<file path="src/rtl/sync3_pkg.sv">
// Shared types for the three-lane FIFO drain.
// Lane indices, row layout and lane-counter states.
package sync3_pkg;

  localparam int LANE_COUNT     = 3;
  localparam int DATA_WIDTH_DEF = 64;

  typedef logic [1:0] lane_t;

  typedef logic [LANE_COUNT*DATA_WIDTH_DEF-1:0] row_t;

  typedef enum logic [1:0] {
    LANE0 = 2'd0,
    LANE1 = 2'd1,
    LANE2 = 2'd2
  } lane_st_e;

endpackage

</file>
<file path="src/rtl/sync_3_fifo_drain_row_buffer_2.sv">
// Two-entry row store with occupancy and wrapping pointers.
// Lane 0 sits in the low word of each row.
module row_buffer_2
  import sync3_pkg::*;
#(
  parameter int W = DATA_WIDTH_DEF
) (
  input  logic                  clk,
  input  logic                  rst_n,
  input  logic                  push,
  input  logic [LANE_COUNT*W-1:0] push_data,
  input  logic                  pop,
  output logic [LANE_COUNT*W-1:0] head_data,
  output logic [1:0]            occ
);

  logic [LANE_COUNT*W-1:0] mem [2];
  logic                    head_ptr;
  logic                    tail_ptr;

  // storage and pointers; reset clears rows so idle payload reads 0
  always_ff @(posedge clk or negedge rst_n) begin
    if (!rst_n) begin
      mem[0]   <= '0;
      mem[1]   <= '0;
      head_ptr <= 1'b0;
      tail_ptr <= 1'b0;
    end else begin
      if (push) begin
        mem[tail_ptr] <= push_data;
        tail_ptr      <= ~tail_ptr;
      end
      if (pop) begin
        head_ptr <= ~head_ptr;
      end
    end
  end

  // occupancy; simultaneous push and pop leaves it unchanged
  always_ff @(posedge clk or negedge rst_n) begin
    if (!rst_n) begin
      occ <= 2'd0;
    end else begin
      unique case ({push, pop})
        2'b10:   occ <= occ + 2'd1;
        2'b01:   occ <= occ - 2'd1;
        default: occ <= occ;
      endcase
    end
  end

  assign head_data = mem[head_ptr];

endmodule

</file>
<file path="src/rtl/sync_3_fifo_drain.sv">
// Drains the three-lane result FIFO a row at a time
// and serializes each row as three tagged beats.
module sync_3_fifo_drain
  import sync3_pkg::*;
#(
  parameter int DATA_WIDTH  = DATA_WIDTH_DEF,
  parameter int COUNT_WIDTH = 32
) (
  input  logic                   clk,
  input  logic                   rst_n,
  input  logic                   fifo_empty_in,
  output logic                   fifo_read_en_out,
  input  logic [DATA_WIDTH-1:0]  fifo_data_0_in,
  input  logic [DATA_WIDTH-1:0]  fifo_data_1_in,
  input  logic [DATA_WIDTH-1:0]  fifo_data_2_in,
  output logic                   out_valid_out,
  input  logic                   out_ready_in,
  output logic [DATA_WIDTH-1:0]  out_data_out,
  output logic [1:0]             out_lane_out,
  output logic                   out_last_out,
  output logic [COUNT_WIDTH-1:0] row_count_out,
  output logic                   busy_out
);

  localparam int RW = LANE_COUNT * DATA_WIDTH;

  logic [1:0]    occ;
  logic          inflight;
  logic [RW-1:0] head_row;
  logic          pop_ok;
  logic          fire;
  logic          retire;
  lane_st_e      lane_q;
  lane_st_e      lane_d;

  row_buffer_2 #(
    .W (DATA_WIDTH)
  ) u_buf (
    .clk       (clk),
    .rst_n     (rst_n),
    .push      (inflight),
    .push_data ({fifo_data_2_in,
                 fifo_data_1_in,
                 fifo_data_0_in}),
    .pop       (retire),
    .head_data (head_row),
    .occ       (occ)
  );

  // registered occ only, so ready never reaches read_en
  assign pop_ok = ({1'b0, occ} + {2'b00, inflight}) < 3'd2;

  assign fifo_read_en_out = rst_n & ~fifo_empty_in & pop_ok;

  // a pop's data lands one cycle later
  always_ff @(posedge clk or negedge rst_n) begin
    if (!rst_n) inflight <= 1'b0;
    else        inflight <= fifo_read_en_out;
  end

  assign out_valid_out = (occ != 2'd0);
  assign fire          = out_valid_out & out_ready_in;
  assign retire        = fire & (lane_q == LANE2);

  // lane counter state register
  always_ff @(posedge clk or negedge rst_n) begin
    if (!rst_n) lane_q <= LANE0;
    else        lane_q <= lane_d;
  end

  // lane counter advances on each accepted beat
  always_comb begin
    lane_d = lane_q;
    if (fire) begin
      unique case (1'b1)
        lane_q == LANE0: lane_d = LANE1;
        lane_q == LANE1: lane_d = LANE2;
        default:         lane_d = LANE0;
      endcase
    end
  end

  // beat payload picks the head row word for the current lane
  always_comb begin
    out_data_out = head_row[DATA_WIDTH-1:0];
    unique case (1'b1)
      lane_q == LANE1:
        out_data_out = head_row[2*DATA_WIDTH-1:DATA_WIDTH];
      lane_q == LANE2:
        out_data_out = head_row[RW-1:2*DATA_WIDTH];
      default:
        out_data_out = head_row[DATA_WIDTH-1:0];
    endcase
  end

  assign out_lane_out = lane_t'(lane_q);
  assign out_last_out = (lane_q == LANE2);

  // completed rows, wrapping naturally
  always_ff @(posedge clk or negedge rst_n) begin
    if (!rst_n)      row_count_out <= '0;
    else if (retire) row_count_out <= row_count_out + 1'b1;
  end

  assign busy_out = (occ != 2'd0) | inflight;

endmodule

</file>
<file path="config.mk">
export PLATFORM = ihp-sg13g2
export DESIGN_NAME = sync_3_fifo_drain
export DESIGN_NICKNAME = d
export VERILOG_FILES = /design/src/rtl/sync3_pkg.sv /design/src/rtl/sync_3_fifo_drain_row_buffer_2.sv /design/src/rtl/sync_3_fifo_drain.sv
export SDC_FILE = /design/constraint.sdc
export NUM_CORES = 1
export LEC_CHECK = 0
export BUFFER_PORTS_ARGS = -buffer_cell sg13g2_buf_4
export CAP_MARGIN = 15
export CELL_PAD_IN_SITES_DETAIL_PLACEMENT = 1
export CELL_PAD_IN_SITES_GLOBAL_PLACEMENT = 2
export CORE_MARGIN = 17
export CORE_UTILIZATION = 25
export CTS_CLUSTER_SIZE = 7
export DETAILED_ROUTE_END_ITERATION = 6
export PLACE_DENSITY = 0.52
export REMOVE_ABC_BUFFERS = 1
export SYNTH_ARGS = -nofsm -noshare
export SYNTH_HDL_FRONTEND = slang
export SYNTH_SLANG_ARGS = --single-unit
export TNS_END_PERCENT = 10
</file>
<file path="constraint.sdc">
create_clock -name clk -period 1.2 [get_ports clk]
set_clock_uncertainty 0.05 [all_clocks]
set_input_delay 0.06 -clock clk [delete_from_list [all_inputs] [get_ports clk]]
set_output_delay 0.06 -clock clk [all_outputs]
set_load 0.02 [all_outputs]
</file>
## Word-level counts from Yosys, hierarchy flattened

Index checks and enable logic that the tools add are counted.

| storage, ports and cells | value |
|---|---|
| register bits after elaboration | 423 |
| input bits | 196 |
| output and inout port bits | 102 |
| logic and storage cells | 43 |

| operators by class | value |
|---|---|
| add/subtract/negate cells | 4 |
| order comparisons | 4 |
| equality and inequality tests | 4 |
| mux-type cells | 9 |
| bitwise logic cells | 10 |
| reductions and logical operators | 4 |

Operators by type and width:

| operator | number |
|---|---|
| 192-bit 2-to-1 mux | 4 |
| 384-bit bitwise mux | 1 |
| 192-bit demux with 1-bit select | 1 |
| 64-bit case mux with 2 select lines | 1 |
| 32-bit by 1-bit adder with 32-bit output (second input constant) | 1 |
| 2-bit case mux with 2 select lines | 2 |
| 1-bit bitwise AND | 4 |
| 2-bit by 1-bit == test with 1-bit output (second input constant) | 2 |
| 2-bit == test (second input constant) | 2 |
| 2-bit greater-or-equal comparator (second input constant) | 2 |
| 1-bit NOT with 2-bit output | 2 |
| 2-bit nonzero test | 2 |
| 2-bit by 1-bit adder with 3-bit output | 1 |
| 3-bit by 2-bit less-than comparator with 1-bit output (second input constant) | 1 |
| 1-bit NOT | 3 |
| 2-bit by 1-bit adder with 2-bit output (second input constant) | 1 |
| 2-bit logical NOT | 1 |
| 2-bit by 1-bit less-than comparator with 1-bit output (second input constant) | 1 |
| 2-bit by 1-bit subtractor with 2-bit output (second input constant) | 1 |
| 1-bit logical AND | 1 |
| 1-bit OR | 1 |

## Depth between registers and ports, before layout

Gate-level depths: netlist (run 1).

| logic depth | value |
|---|---|
| depth in word-level cells | 6 |
| depth in mapped cells | 8 |

## Modules after synthesis

A second synthesis (run 1) with hierarchy kept.

| second synthesis, totals | value |
|---|---|
| cells, all modules | 1,534 |
| area, all modules | 38,262.0 um^2 |

By module, submodules not included:

| module | times used | cells an instance | area an instance (um^2) | seq. area each (um^2) |
|---|---|---|---|---|
| row_buffer_2 | 1 | 1,040 | 31,777.4 | 19,007.7 |
| sync_3_fifo_drain | 1 | 494 | 6,484.7 | 1,714.6 |

## Least setup slack after synthesis (run 1)

Ideal clock, no wire load.

| path | value |
|---|---|
| path type | register to output |
| start point | reg lane_q[1], in the netlist out_lane_out[1] |
| end point | out out_data_out[10] |
| arrival time | 1.040 ns |
| data required time | 1.090 ns |
| path slack | 0.050 ns |
| stages on the path, launching flop included | 4 |
| cell sequence | dfrbpq_1 -> buf_2 -> buf_1 -> mux4_1 |

| between the ends | value |
|---|---|
| word-level cells in the longest chain between the ends | 2 |
| elaborated cells between the ends (all ways) | 3 |
| those cells by class | eq/ne (2); mux (1) |

RTL lines:

| what | line | RTL |
|---|---|---|
| from (decl) | sync_3_fifo_drain.sv:33 | `lane_st_e lane_q;` |
| from (signal assigned) | sync_3_fifo_drain.sv:68 | `else lane_q <= lane_d;` |
| 2-bit == test or 2-bit by 1-bit == test with 1-bit output (tied branches) | sync_3_fifo_drain.sv:89, sync_3_fifo_drain.sv:87 |  |
| 64-bit case mux with 2 select lines (*) | sync_3_fifo_drain.sv:86 | `unique case (1'b1)` |
| to (decl) | sync_3_fifo_drain.sv:18 | `output logic [DATA_WIDTH-1:0] out_data_out,` |

Every way passes the cells marked *; elsewhere a longest branch is shown, timed or not.

## Worst setup path after layout (run 1)

| path | value |
|---|---|
| start point | reg lane_q[0], in the netlist out_lane_out[0] |
| end point | out out_data_out[10] |

The elaborated chain is that of the path after synthesis.

==> flow_metrics.env, run 1 <==
export IMPL_postCtsSetupBuffers=0
export IMPL_fmaxAchievable_mhz=676.4
export IMPL_cp_top_family="buffers and inverters"
export IMPL_nets=2300
export IMPL_wl_per_cell_um=39.66
export IMPL_clockBufferDepth=3
export IMPL_syn_inst=1346
export IMPL_cp_max_fo=8
export IMPL_rsz0062_at_grt="yes"
export IMPL_setup_viol=64
export IMPL_cp_slowest_cell="dfrbpq_2"
export IMPL_rows=101
export IMPL_period_share_pct=123.2
export IMPL_start_kind="flop"
export IMPL_firstDrtPassIters=4
export IMPL_layout_min_cycle_time_ns=1.478
export IMPL_hp_class="in2async"
export IMPL_cts_sinks=423
export IMPL_yosys_area_top_type="dfrbpq_1"
export IMPL_switchingPower_uw=16120
export IMPL_track_usage_pct=6.144
export IMPL_power_frac_seq_pct=44.2
export IMPL_power_uw=69590
export IMPL_crit_type="reg2out"
export IMPL_grt_pass1_vias=15721
export IMPL_drt_wl_total_um=83530
export IMPL_nWellTaps=0
export IMPL_violations="fanout limit, setup timing"
export IMPL_pwr_share_comb_pct=34.9
export IMPL_final_layout_size_suffix_gt1_share_pct=26.69
export IMPL_dp_hpwl_um=65220
export IMPL_vias=13133
export IMPL_grt_busiest_layer="Metal2"
export IMPL_p_leak_uw=6.383
export IMPL_path_clk_slew_ns=0.02
export IMPL_setup_tns_final_ns=-15.04
export IMPL_outcome="finished, violations left"
export IMPL_synth_common_cells="mux2_1, dfrbpq_1, mux4_1, buf_2, xnor2_1"
export IMPL_drt_iter0_markers=380
export IMPL_syn_avg_cell_area_um2=27.67
export IMPL_die_area_um2=176400
export IMPL_drc=0
export IMPL_synth_area_top_cells="dfrbpq_1, mux2_1, mux4_1"
export IMPL_cts_tree="done"
export IMPL_worst_setup_path_end_kind="primary output"
export IMPL_synth_top_area_share_pct=55.63
export IMPL_syn_area_um2=37250
export IMPL_htreeDepth=4
export IMPL_die_x_um=420.0
export IMPL_ys_seq_elements=423
export IMPL_grt_ovfl_total=0
export IMPL_worst_slew_pin_slew_ns=0.2399
export IMPL_n_antenna_cell=0
export IMPL_ios=298
export IMPL_path_cells="buf_8 -> buf_4 -> buf_8 -> mux2_1 -> mux4_1 -> buf_4"
export IMPL_intPower_uw=53460
export IMPL_yosysMostFrequentCell="mux2_1"
export IMPL_metal2_usage_pct=13.88
export IMPL_antenna_found_initial=0
export IMPL_ir_drop_mv=12.73
export IMPL_layout_area_overhead_vs_synth_pct=37.09
export IMPL_grt_pass1_wl_um=124700
export IMPL_metal4_usage_pct=0
export IMPL_final_antenna_net_count=0
export IMPL_clkPwrFrac_pct=20.9
export IMPL_drv_cap=0
export IMPL_grt_max_degree=17
export IMPL_finalMaxSlewViolations=0
export IMPL_p_sw_share_pct=23.17
export IMPL_slowest_delay_ns=0.21
export IMPL_powerDensity_nw_per_um2=1363
export IMPL_clock_latency_ns=0.33
export IMPL_path_buf_inv=4
export IMPL_detail_route_vias_per_cell=6.236
export IMPL_io_buffers=297
export IMPL_synth_ff_type="dfrbpq_1"
export IMPL_yosysSeqAreaShare_pct=55.63
export IMPL_grt_metal3_usage_pct=10.93
export IMPL_drv_fanout=1
export IMPL_worstPathArrival_ns=1.37
export IMPL_ys_types=26
export IMPL_die_y_um=420.0
export IMPL_cts_inserted_buffers=78
export IMPL_hold_viol=0
export IMPL_synth_warnings=1
export IMPL_core_um2=147200
export IMPL_gp_congestion=0.5340
export IMPL_max_slew_margin_rel_pct=90.43
export IMPL_worst_ep_required_time_ns=1.09
export IMPL_setup_ws_ns=-0.2784
export IMPL_start_util_pct=25.31
export IMPL_final_util_pct=34.70
export IMPL_cts_root_buf="buf_16"
layer usage:
metal | vias up | routed length (um)
Metal1 | 6925 | -
Metal5 | - | 0
Metal4 | 0 | 113
Metal2 | 6182 | 42570
Metal3 | 26 | 40850
placed cells by master, fill, tap and decap left out, drive strengths merged:
master       Yosys  layout
dfrbpq         423     423
inv              2       3
nor3             4       4
nand3b           1       1
and4             8       8
nor2             4       4
nor2b            1       1
mux2           641     641
or2              2       2
xnor2           31      31
xor2             6       6
nor4             1       1
buf            107     672
and2            10      10
o21ai            2       2
nand4           16      16
nand3           11      11
mux4            64      64
and3             2       2
dlygate4sd3      0     194
a21o             1       1
nand2            9       9
kinds of logic (layout without fill, tap and decap cells):
family | count (synthesis) | in the layout | share of synthesized area (%)
flops | 423 | 423 | 55.63
compound gates | 3 | 3 | 0.08281
buf+inv | 109 | 869 | 3.171
mux | 705 | 705 | 37.77
xor+xnor | 37 | 37 | 1.442
simple gates | 69 | 69 | 1.905
worst paths after layout:
kind                                               start                            end  slack [ns]  depth (start not counted)
setup / recovery             out_lane_out[0]$_DFFE_PN0P_               out_data_out[10]       -0.28                          6
hold / removal                                     rst_n   row_count_out[0]$_DFFE_PN0P_         0.1                          2
setup reg to reg           row_count_out[16]$_DFFE_PN0P_  row_count_out[25]$_DFFE_PN0P_        0.07                          5
hold reg to reg            row_count_out[31]$_DFFE_PN0P_  row_count_out[31]$_DFFE_PN0P_        0.23                          1
max in group asynchronous                          rst_n     u_buf.mem[220]$_DFFE_PN0P_        0.26                          6
min in group clk                            out_ready_in  row_count_out[27]$_DFFE_PN0P_        0.10                          6
timing repair:
| item | CTS | global route |
|---|---|---|
| hold buffers | 194 | 0 |
| resized for setup | 27 | 11 |
| cloned | 0 | 0 |
| endpoints found under the hold margin | 385 | 0 |
| pin swaps | 0 | 2 |
| endpoints found under the setup margin | 71 | 111 |
state kept, by name, indices dropped and copies added, names as in the netlist:
signal          flops
u_buf.mem         384
row_count_out      32
out_lane_out        2
u_buf.occ           2
inflight            1
u_buf.head_ptr      1
u_buf.tail_ptr      1
worst register-to-register path, stage delays in order, from the launching register on:
cell and delay [ns]:
dfrbpq_1 0.18, and4_1 0.21, and4_1 0.23, buf_8 0.11
nand4_1 0.14, xnor2_1 0.12
cell type report:
cell class | instances | area (um2)
inverter | 2 | 10.89
fill | 9389 | 96090
multi-input combinational | 814 | 15370
timing repair buffer | 785 | 11280
sequential | 423 | 20720
clock inverter | 1 | 10.89
clock buffer | 81 | 3674
power groups by stage:
stage | Clock [uW] | Sequential, uW | Combinational (uW)
global route | 15400 | 31400 | 26100
CTS | 14800 | 30800 | 24800
floorplan | 0 | 30400 | 15000
global placement | 0 | 31000 | 23700
detailed placement | 0 | 31000 | 23900
finish | 14500 | 30700 | 24300
stage by stage:
stage	instances	setup slack [ns]	area [um2]	hold WS, ns
detailed placement	1830	-0.1206	43970	0.1686
finish	2106	-0.2784	51060	0.09698
global route	2106	-0.4849	51060	0.01378
global placement	1828	-0.06007	43960	0.1870
floorplan	1239	-5.724	36080	0.1070
CTS	2106	-0.3997	51030	0.02578
Note: power is estimated with default switching activity, not from simulation.
==> run 2: changes to the inputs <==
- CELL_PAD_IN_SITES_DETAIL_PLACEMENT: 1 -> 0
- CELL_PAD_IN_SITES_GLOBAL_PLACEMENT: 2 -> 1
- CORE_UTILIZATION: 25 -> 31
- PLACE_DENSITY: 0.52 -> 0.56
==> run 2 against run 1 <==
  * The flow still finishes with violations (fanout limit, setup timing)
  * Flip-flop and latch count stayed put
  * Die area is 18% lower
  * Register-to-register slack worse by 0.14 ns
  * Global-route usage is 0.86 points higher
  * Largest cell class unchanged
==> flow_metrics.env, run 2 (synthesized netlist as in run 1, its figures left out) <==
export IMPL_final_area_um2=51600
export IMPL_critPathLaunch="out_lane_out[0]$_DFFE_PN0P_"
export IMPL_worst_setup_path_end_kind="primary output"
export IMPL_r2r_slack_ns=-0.07
export IMPL_vias=12957
export IMPL_antenna_found_initial=2
export IMPL_path_clk_slew_ns=0.02
export IMPL_cts_tree="done"
export IMPL_fmaxAchievable_mhz=669.0
export IMPL_cts_root_buf="buf_16"
export IMPL_start_util_pct=31.29
export IMPL_finalMaxSlewViolations=0
export IMPL_crit_type="reg2out"
export IMPL_setup_ws_ns=-0.2947
export IMPL_clock_latency_ns=0.34
export IMPL_cts_sinks=423
export IMPL_power_uw=70280
export IMPL_layout_area_overhead_vs_synth_pct=38.52
export IMPL_crit_top_cell="buf_16"
export IMPL_start_kind="flop"
export IMPL_detail_route_vias_per_cell=6.141
export IMPL_setup_tns_final_ns=-16.36
export IMPL_outcome="finished, violations left"
export IMPL_hp_class="reg2reg"
export IMPL_dpl_cell_area_um2=43870
export IMPL_gp_congestion=0.5470
export IMPL_r2r_cells=7
export IMPL_cts_inserted_buffers=78
export IMPL_largest_reg_flops=384
export IMPL_period_share_pct=124.6
export IMPL_final_antenna_net_count=0
export IMPL_path_cells="buf_8 -> buf_16 -> buf_16 -> buf_16 -> buf_16 -> mux2_1 -> mux4_1 -> buf_8"
export IMPL_violations="fanout limit, setup timing"
export IMPL_slowest_delay_ns=0.22
export IMPL_clockBufferDepth=3
export IMPL_n_antenna_cell=0
export IMPL_rows=91
export IMPL_layout_min_cycle_time_ns=1.495
export IMPL_final_util_pct=43.34
export IMPL_rr_endpoint="row_count_out[25]$_DFFE_PN0P_"
export IMPL_final_common_cell="mux2_1"
export IMPL_worst_slew_pin_slew_ns=0.2643
export IMPL_final_layout_size_suffix_gt1_share_pct=26.92
export IMPL_drc=0
export IMPL_reg2reg_from="out_lane_out[0]$_DFFE_PN0P_"
export IMPL_grt_pass1_wl_um=116000
export IMPL_nWellTaps=0
export IMPL_io_buffers=297
export IMPL_drv_cap=0
export IMPL_firstDrtPassIters=4
export IMPL_drv_fanout=1
export IMPL_track_usage_pct=7.000
export IMPL_regMostFlops="u_buf.mem"
export IMPL_cp_max_fo=8
export IMPL_die_y_um=380.6
export IMPL_setup_viol=81
export IMPL_wl_per_cell_um=37.05
export IMPL_top_regs="u_buf.mem x384, row_count_out x32"
export IMPL_p_leak_uw=4.760
export IMPL_hold_viol=0
export IMPL_drt_iter0_markers=436
export IMPL_crit_end="out_data_out[38]"
export IMPL_ir_drop_mv=13.32
export IMPL_nets=2304
export IMPL_grt_ovfl_total=0
export IMPL_dp_hpwl_um=60650
export IMPL_rsz0062_at_grt="yes"
export IMPL_core_um2=119000
export IMPL_final_cell_mix="mux2_1, dfrbpq_1, buf_4"
export IMPL_dp_slack_ns=-0.3235
export IMPL_htreeDepth=4
export IMPL_ios=298
export IMPL_die_x_um=380.6
export IMPL_worstPathArrival_ns=1.38
export IMPL_die_area_um2=144900
export IMPL_grt_max_degree=17
export IMPL_grt_pass1_vias=15126
export IMPL_drt_wl_total_um=78180
export IMPL_powerDensity_nw_per_um2=1362
export IMPL_cp_slowest_cell="mux4_1"
export IMPL_worst_ep_required_time_ns=1.09
export IMPL_max_slew_margin_rel_pct=89.46
run 2: cell count changes in the layout (fill, tap and decap cells not counted), sizes merged:
cell / before / now
dlygate4sd3: 194 / 196
buf: 672 / 674
run 2: worst min-delay path by stage:
stage	startpoint	end	slack, ns	depth (start not counted)
2_1_floorplan	rst_n	inflight$_DFF_PN0_	0.11	0
3_3_place_gp	fifo_empty_in	inflight$_DFF_PN0_	0.19	2
3_5_place_dp	fifo_empty_in	inflight$_DFF_PN0_	0.19	2
4_1_cts	rst_n	u_buf.mem[190]$_DFFE_PN0P_	0.02	2
5_1_grt	fifo_data_0_in[12]	u_buf.mem[12]$_DFFE_PN0P_	0.07	3
6_report	row_count_out[31]$_DFFE_PN0P_	row_count_out[31]$_DFFE_PN0P_	0.24	1
run 2: metrics by stage:
step                      std cells  hold slack, ns
final                          2110          0.2363
after global routing           2110         0.07029
after CTS                      2101         0.02201
after detailed placement       1822          0.1874
after global placement         1819          0.1934
after floorplan                1239          0.1070
run 2: area by class of cell:
| class | instances | area (um2) |
|---|---|---|
| multi-input cells | 814 | 15360 |
| inverters | 2 | 10.89 |
| clock buffers | 81 | 3674 |
| flip-flops and latches | 423 | 20720 |
| clock inverters | 1 | 10.89 |
| repair buffers | 789 | 11820 |
| fillers | 6633 | 67440 |
run 2: timing repair:
item	in CTS	in global routing
setup buffers	3	8
cloned	0	0
pin swaps	2	0
setup endpoints to repair	113	247
hold buffers	194	2
gates resized for setup	58	22
endpoints found under the hold margin	385	25
run 2: report_power, final:
| group | internal (uW) | switching, uW |
|---|---|---|
| Sequential | 28100 | 2560 |
| Clock | 9800 | 4640 |
| Combinational | 16400 | 8740 |
run 2: routing by layer:
layer   vias to the layer above  share of wire (%)  track usage, %  wire length, um
Metal1                     6941                  -               -                -
Metal2                     5970                 50           15.38            39360
Metal3                       40                 49           12.81            38440
Metal4                        6               0.44               0              342
Metal5                        -              0.043               0               34
run 2: critical path: cells and delay by family (launching register included):
kind / cells / cell delay, ns
buffers and inverters: 6 / 0.46
multiplexers: 2 / 0.37
flip-flops: 1 / 0.20
==> run 3: changes to the inputs <==
- SYNTH_HIERARCHICAL: default -> 1
==> run 3 against run 2 <==
  * The run still ends with fanout limit, setup timing unresolved
  * Via count up 7.4%
  * Worst setup slack lost 0.029 ns
  * Die area grew 2.5%
  * Largest power group unchanged
  * Highest routed layer unchanged
==> flow_metrics.env, run 3 <==
export IMPL_outcome="finished, violations left"
export IMPL_violations="fanout limit, setup timing"
export IMPL_gp_congestion=0.5365
export IMPL_drc=0
export IMPL_period_share_pct=127.0
export IMPL_nWellTaps=0
export IMPL_synth_warnings=4
export IMPL_synth_top_area_share_pct=54.16
export IMPL_synth_common_cells="mux2_1, dfrbpq_1, nor2_1, o21ai_1"
export IMPL_grt_busiest_layer="Metal2"
export IMPL_setup_tns_final_ns=-17.09
export IMPL_worst_slew_pin_slew_ns=0.2592
export IMPL_syn_inst=1534
export IMPL_finalMaxSlewViolations=0
export IMPL_hold_viol=0
export IMPL_clockBufferDepth=3
export IMPL_path_clk_slew_ns=0.02
export IMPL_cp_max_fo=5
export IMPL_grt_pass1_wl_um=120300
export IMPL_setup_viol=74
export IMPL_final_cell_mix="mux2_1, dfrbpq_1, buf_4"
export IMPL_wl_per_cell_um=34.16
export IMPL_die_x_um=385.3
export IMPL_yosys_area_top_type="dfrbpq_1"
export IMPL_largest_reg_flops=384
export IMPL_rsz0062_at_grt="yes"
export IMPL_start_util_pct=31.36
export IMPL_die_area_um2=148500
export IMPL_grt_ovfl_total=0
export IMPL_grt_metal3_usage_pct=12.26
export IMPL_yosysMostFrequentCell="mux2_1"
export IMPL_final_layout_size_suffix_gt1_share_pct=28.04
export IMPL_grt_pass1_vias=16181
export IMPL_seqCellArea_um2=20730
export IMPL_worst_setup_path_end_kind="primary output"
export IMPL_dp_hpwl_um=60500
export IMPL_syn_avg_cell_area_um2=24.94
export IMPL_nets=2530
export IMPL_detail_route_vias_per_cell=5.956
export IMPL_ys_types=29
export IMPL_multi_input_area_um2=15310
export IMPL_ios=298
export IMPL_clock_latency_ns=0.34
export IMPL_drv_cap=0
export IMPL_setup_ws_ns=-0.3241
export IMPL_metal4_usage_pct=0
export IMPL_final_antenna_net_count=0
export IMPL_antenna_found_initial=3
export IMPL_cts_inserted_buffers=78
export IMPL_start_kind="flop"
export IMPL_worstPathArrival_ns=1.41
export IMPL_cts_sinks=423
export IMPL_regMostFlops="u_buf/mem"
export IMPL_vias=13913
export IMPL_max_slew_margin_rel_pct=89.66
export IMPL_top_regs="u_buf/mem x384, row_count_out x32"
export IMPL_final_util_pct=42.60
export IMPL_n_antenna_cell=0
export IMPL_cts_tree="done"
export IMPL_htreeDepth=4
export IMPL_drv_fanout=1
export IMPL_synth_area_top_cells="dfrbpq_1, mux2_1, buf_16"
export IMPL_cts_root_buf="buf_16"
export IMPL_worst_ep_required_time_ns=1.09
export IMPL_firstDrtPassIters=4
export IMPL_syn_area_um2=38260
export IMPL_drt_wl_total_um=79790
export IMPL_rows=92
export IMPL_n_fill_cell=6994
export IMPL_p_leak_uw=4.900
export IMPL_synth_ff_type="dfrbpq_1"
export IMPL_drt_iter0_markers=487
export IMPL_die_y_um=385.3
export IMPL_grt_max_degree=17
export IMPL_crit_type="reg2out"
export IMPL_layout_min_cycle_time_ns=1.524
export IMPL_track_usage_pct=6.996
export IMPL_metal2_usage_pct=16.03
export IMPL_fmaxAchievable_mhz=656.1
export IMPL_hp_class="in2async"
export IMPL_final_common_cell="mux2_1"
export IMPL_core_um2=122000
export IMPL_yosysSeqAreaShare_pct=54.16
export IMPL_powerDensity_nw_per_um2=1368
export IMPL_ir_drop_mv=18.06
export IMPL_ys_seq_elements=423
export IMPL_layout_area_overhead_vs_synth_pct=35.85
export IMPL_io_buffers=297
## run 3: cell types whose count changed after synthesis, sizes merged, moves of 3 or more
| cell | delta |
|---|---|
| nand4 | -11 |
| xnor2 | -7 |
| mux4 | -64 |
| and2 | -8 |
| nor3 | +3 |
| nor2 | +69 |
| o21ai | +64 |
| nand2b | +66 |
| a21oi | +65 |
| and4 | -8 |
| nand2 | +5 |
| xor2 | +7 |
| inv | +3 |
## run 3: what timing repair did
item                                   CTS  global route
endpoints found under the hold margin  390             2
setup endpoints to repair              106           237
hold buffers                           195             3
pin swaps                               15            19
gates resized for setup                 59            93
setup buffers                            1            12
## run 3: layout make-up
class                   instances  area share [%]
repair buffers                827           23.53
inverters                       5         0.05585
multi-input cells             999           29.45
clock buffers                  81           7.068
clock inverters                 1         0.02094
flip-flops and latches        423           39.88
## run 3: layer usage
layer | wire [um] | share of wire, %
Metal5 | 28 | 0.035
Metal4 | 300 | 0.38
Metal3 | 37940 | 48
Metal2 | 41520 | 52
## run 3: kinds of logic (layout without fill, tap and decap cells)
family	Yosys count	count (layout)	synth area share, %
xor+xnor	37	37	1.404
mux	640	640	30.35
simple gates	189	189	4.277
compound gates	133	133	3.168
buf+inv	112	914	6.644
flops	423	423	54.16
## run 3: worst paths after layout
check / startpoint / to / slack, ns / depth (start not counted)
min in group clk: row_count_out[31]$_DFFE_PN0P_ / row_count_out[31]$_DFFE_PN0P_ / 0.23 / 1
hold reg to reg: row_count_out[31]$_DFFE_PN0P_ / row_count_out[31]$_DFFE_PN0P_ / 0.23 / 1
max in group asynchronous: rst_n / u_buf/mem[74]$_DFFE_PN0P_ / 0.18 / 5
hold / removal: rst_n / u_buf/mem[271]$_DFFE_PN0P_ / 0.11 / 2
setup / recovery: u_buf/head_ptr$_DFFE_PN0P_ / out_data_out[30] / -0.32 / 9
setup reg to reg: row_count_out[4]$_DFFE_PN0P_ / row_count_out[31]$_DFFE_PN0P_ / -0.06 / 6
## run 3: metrics by stage
step | std cells | instance area [um2] | hold slack (ns) | power (uW) | setup WS, ns
floorplan | 1427 | 35750 | 0.1070 | 43740 | -2.718
global placement | 2042 | 43980 | 0.2070 | 54540 | -0.07708
CTS | 2321 | 51230 | 0.03380 | 70600 | -0.4067
detailed placement | 2043 | 43990 | 0.2068 | 54760 | -0.1129
global route | 2336 | 51980 | 0.06418 | 74570 | -0.6080
finish | 2336 | 51980 | 0.1081 | 71090 | -0.3241
## run 3: critical path, stage by stage, from the launching register on
cell,delay (ns)
dfrbpq_2,0.22
buf_2,0.10
buf_8,0.08
buf_1,0.08
buf_1,0.09
mux2_1,0.17
mux2_1,0.13
nor2_2,0.06
a21oi_2,0.04
buf_4,0.11
## run 3: where the power goes
part | switching [uW] | total (uW) | internal (uW)
Sequential | 2120 | 30200 | 28100
Clock | 4600 | 14400 | 9800
Combinational | 10400 | 26500 | 16000
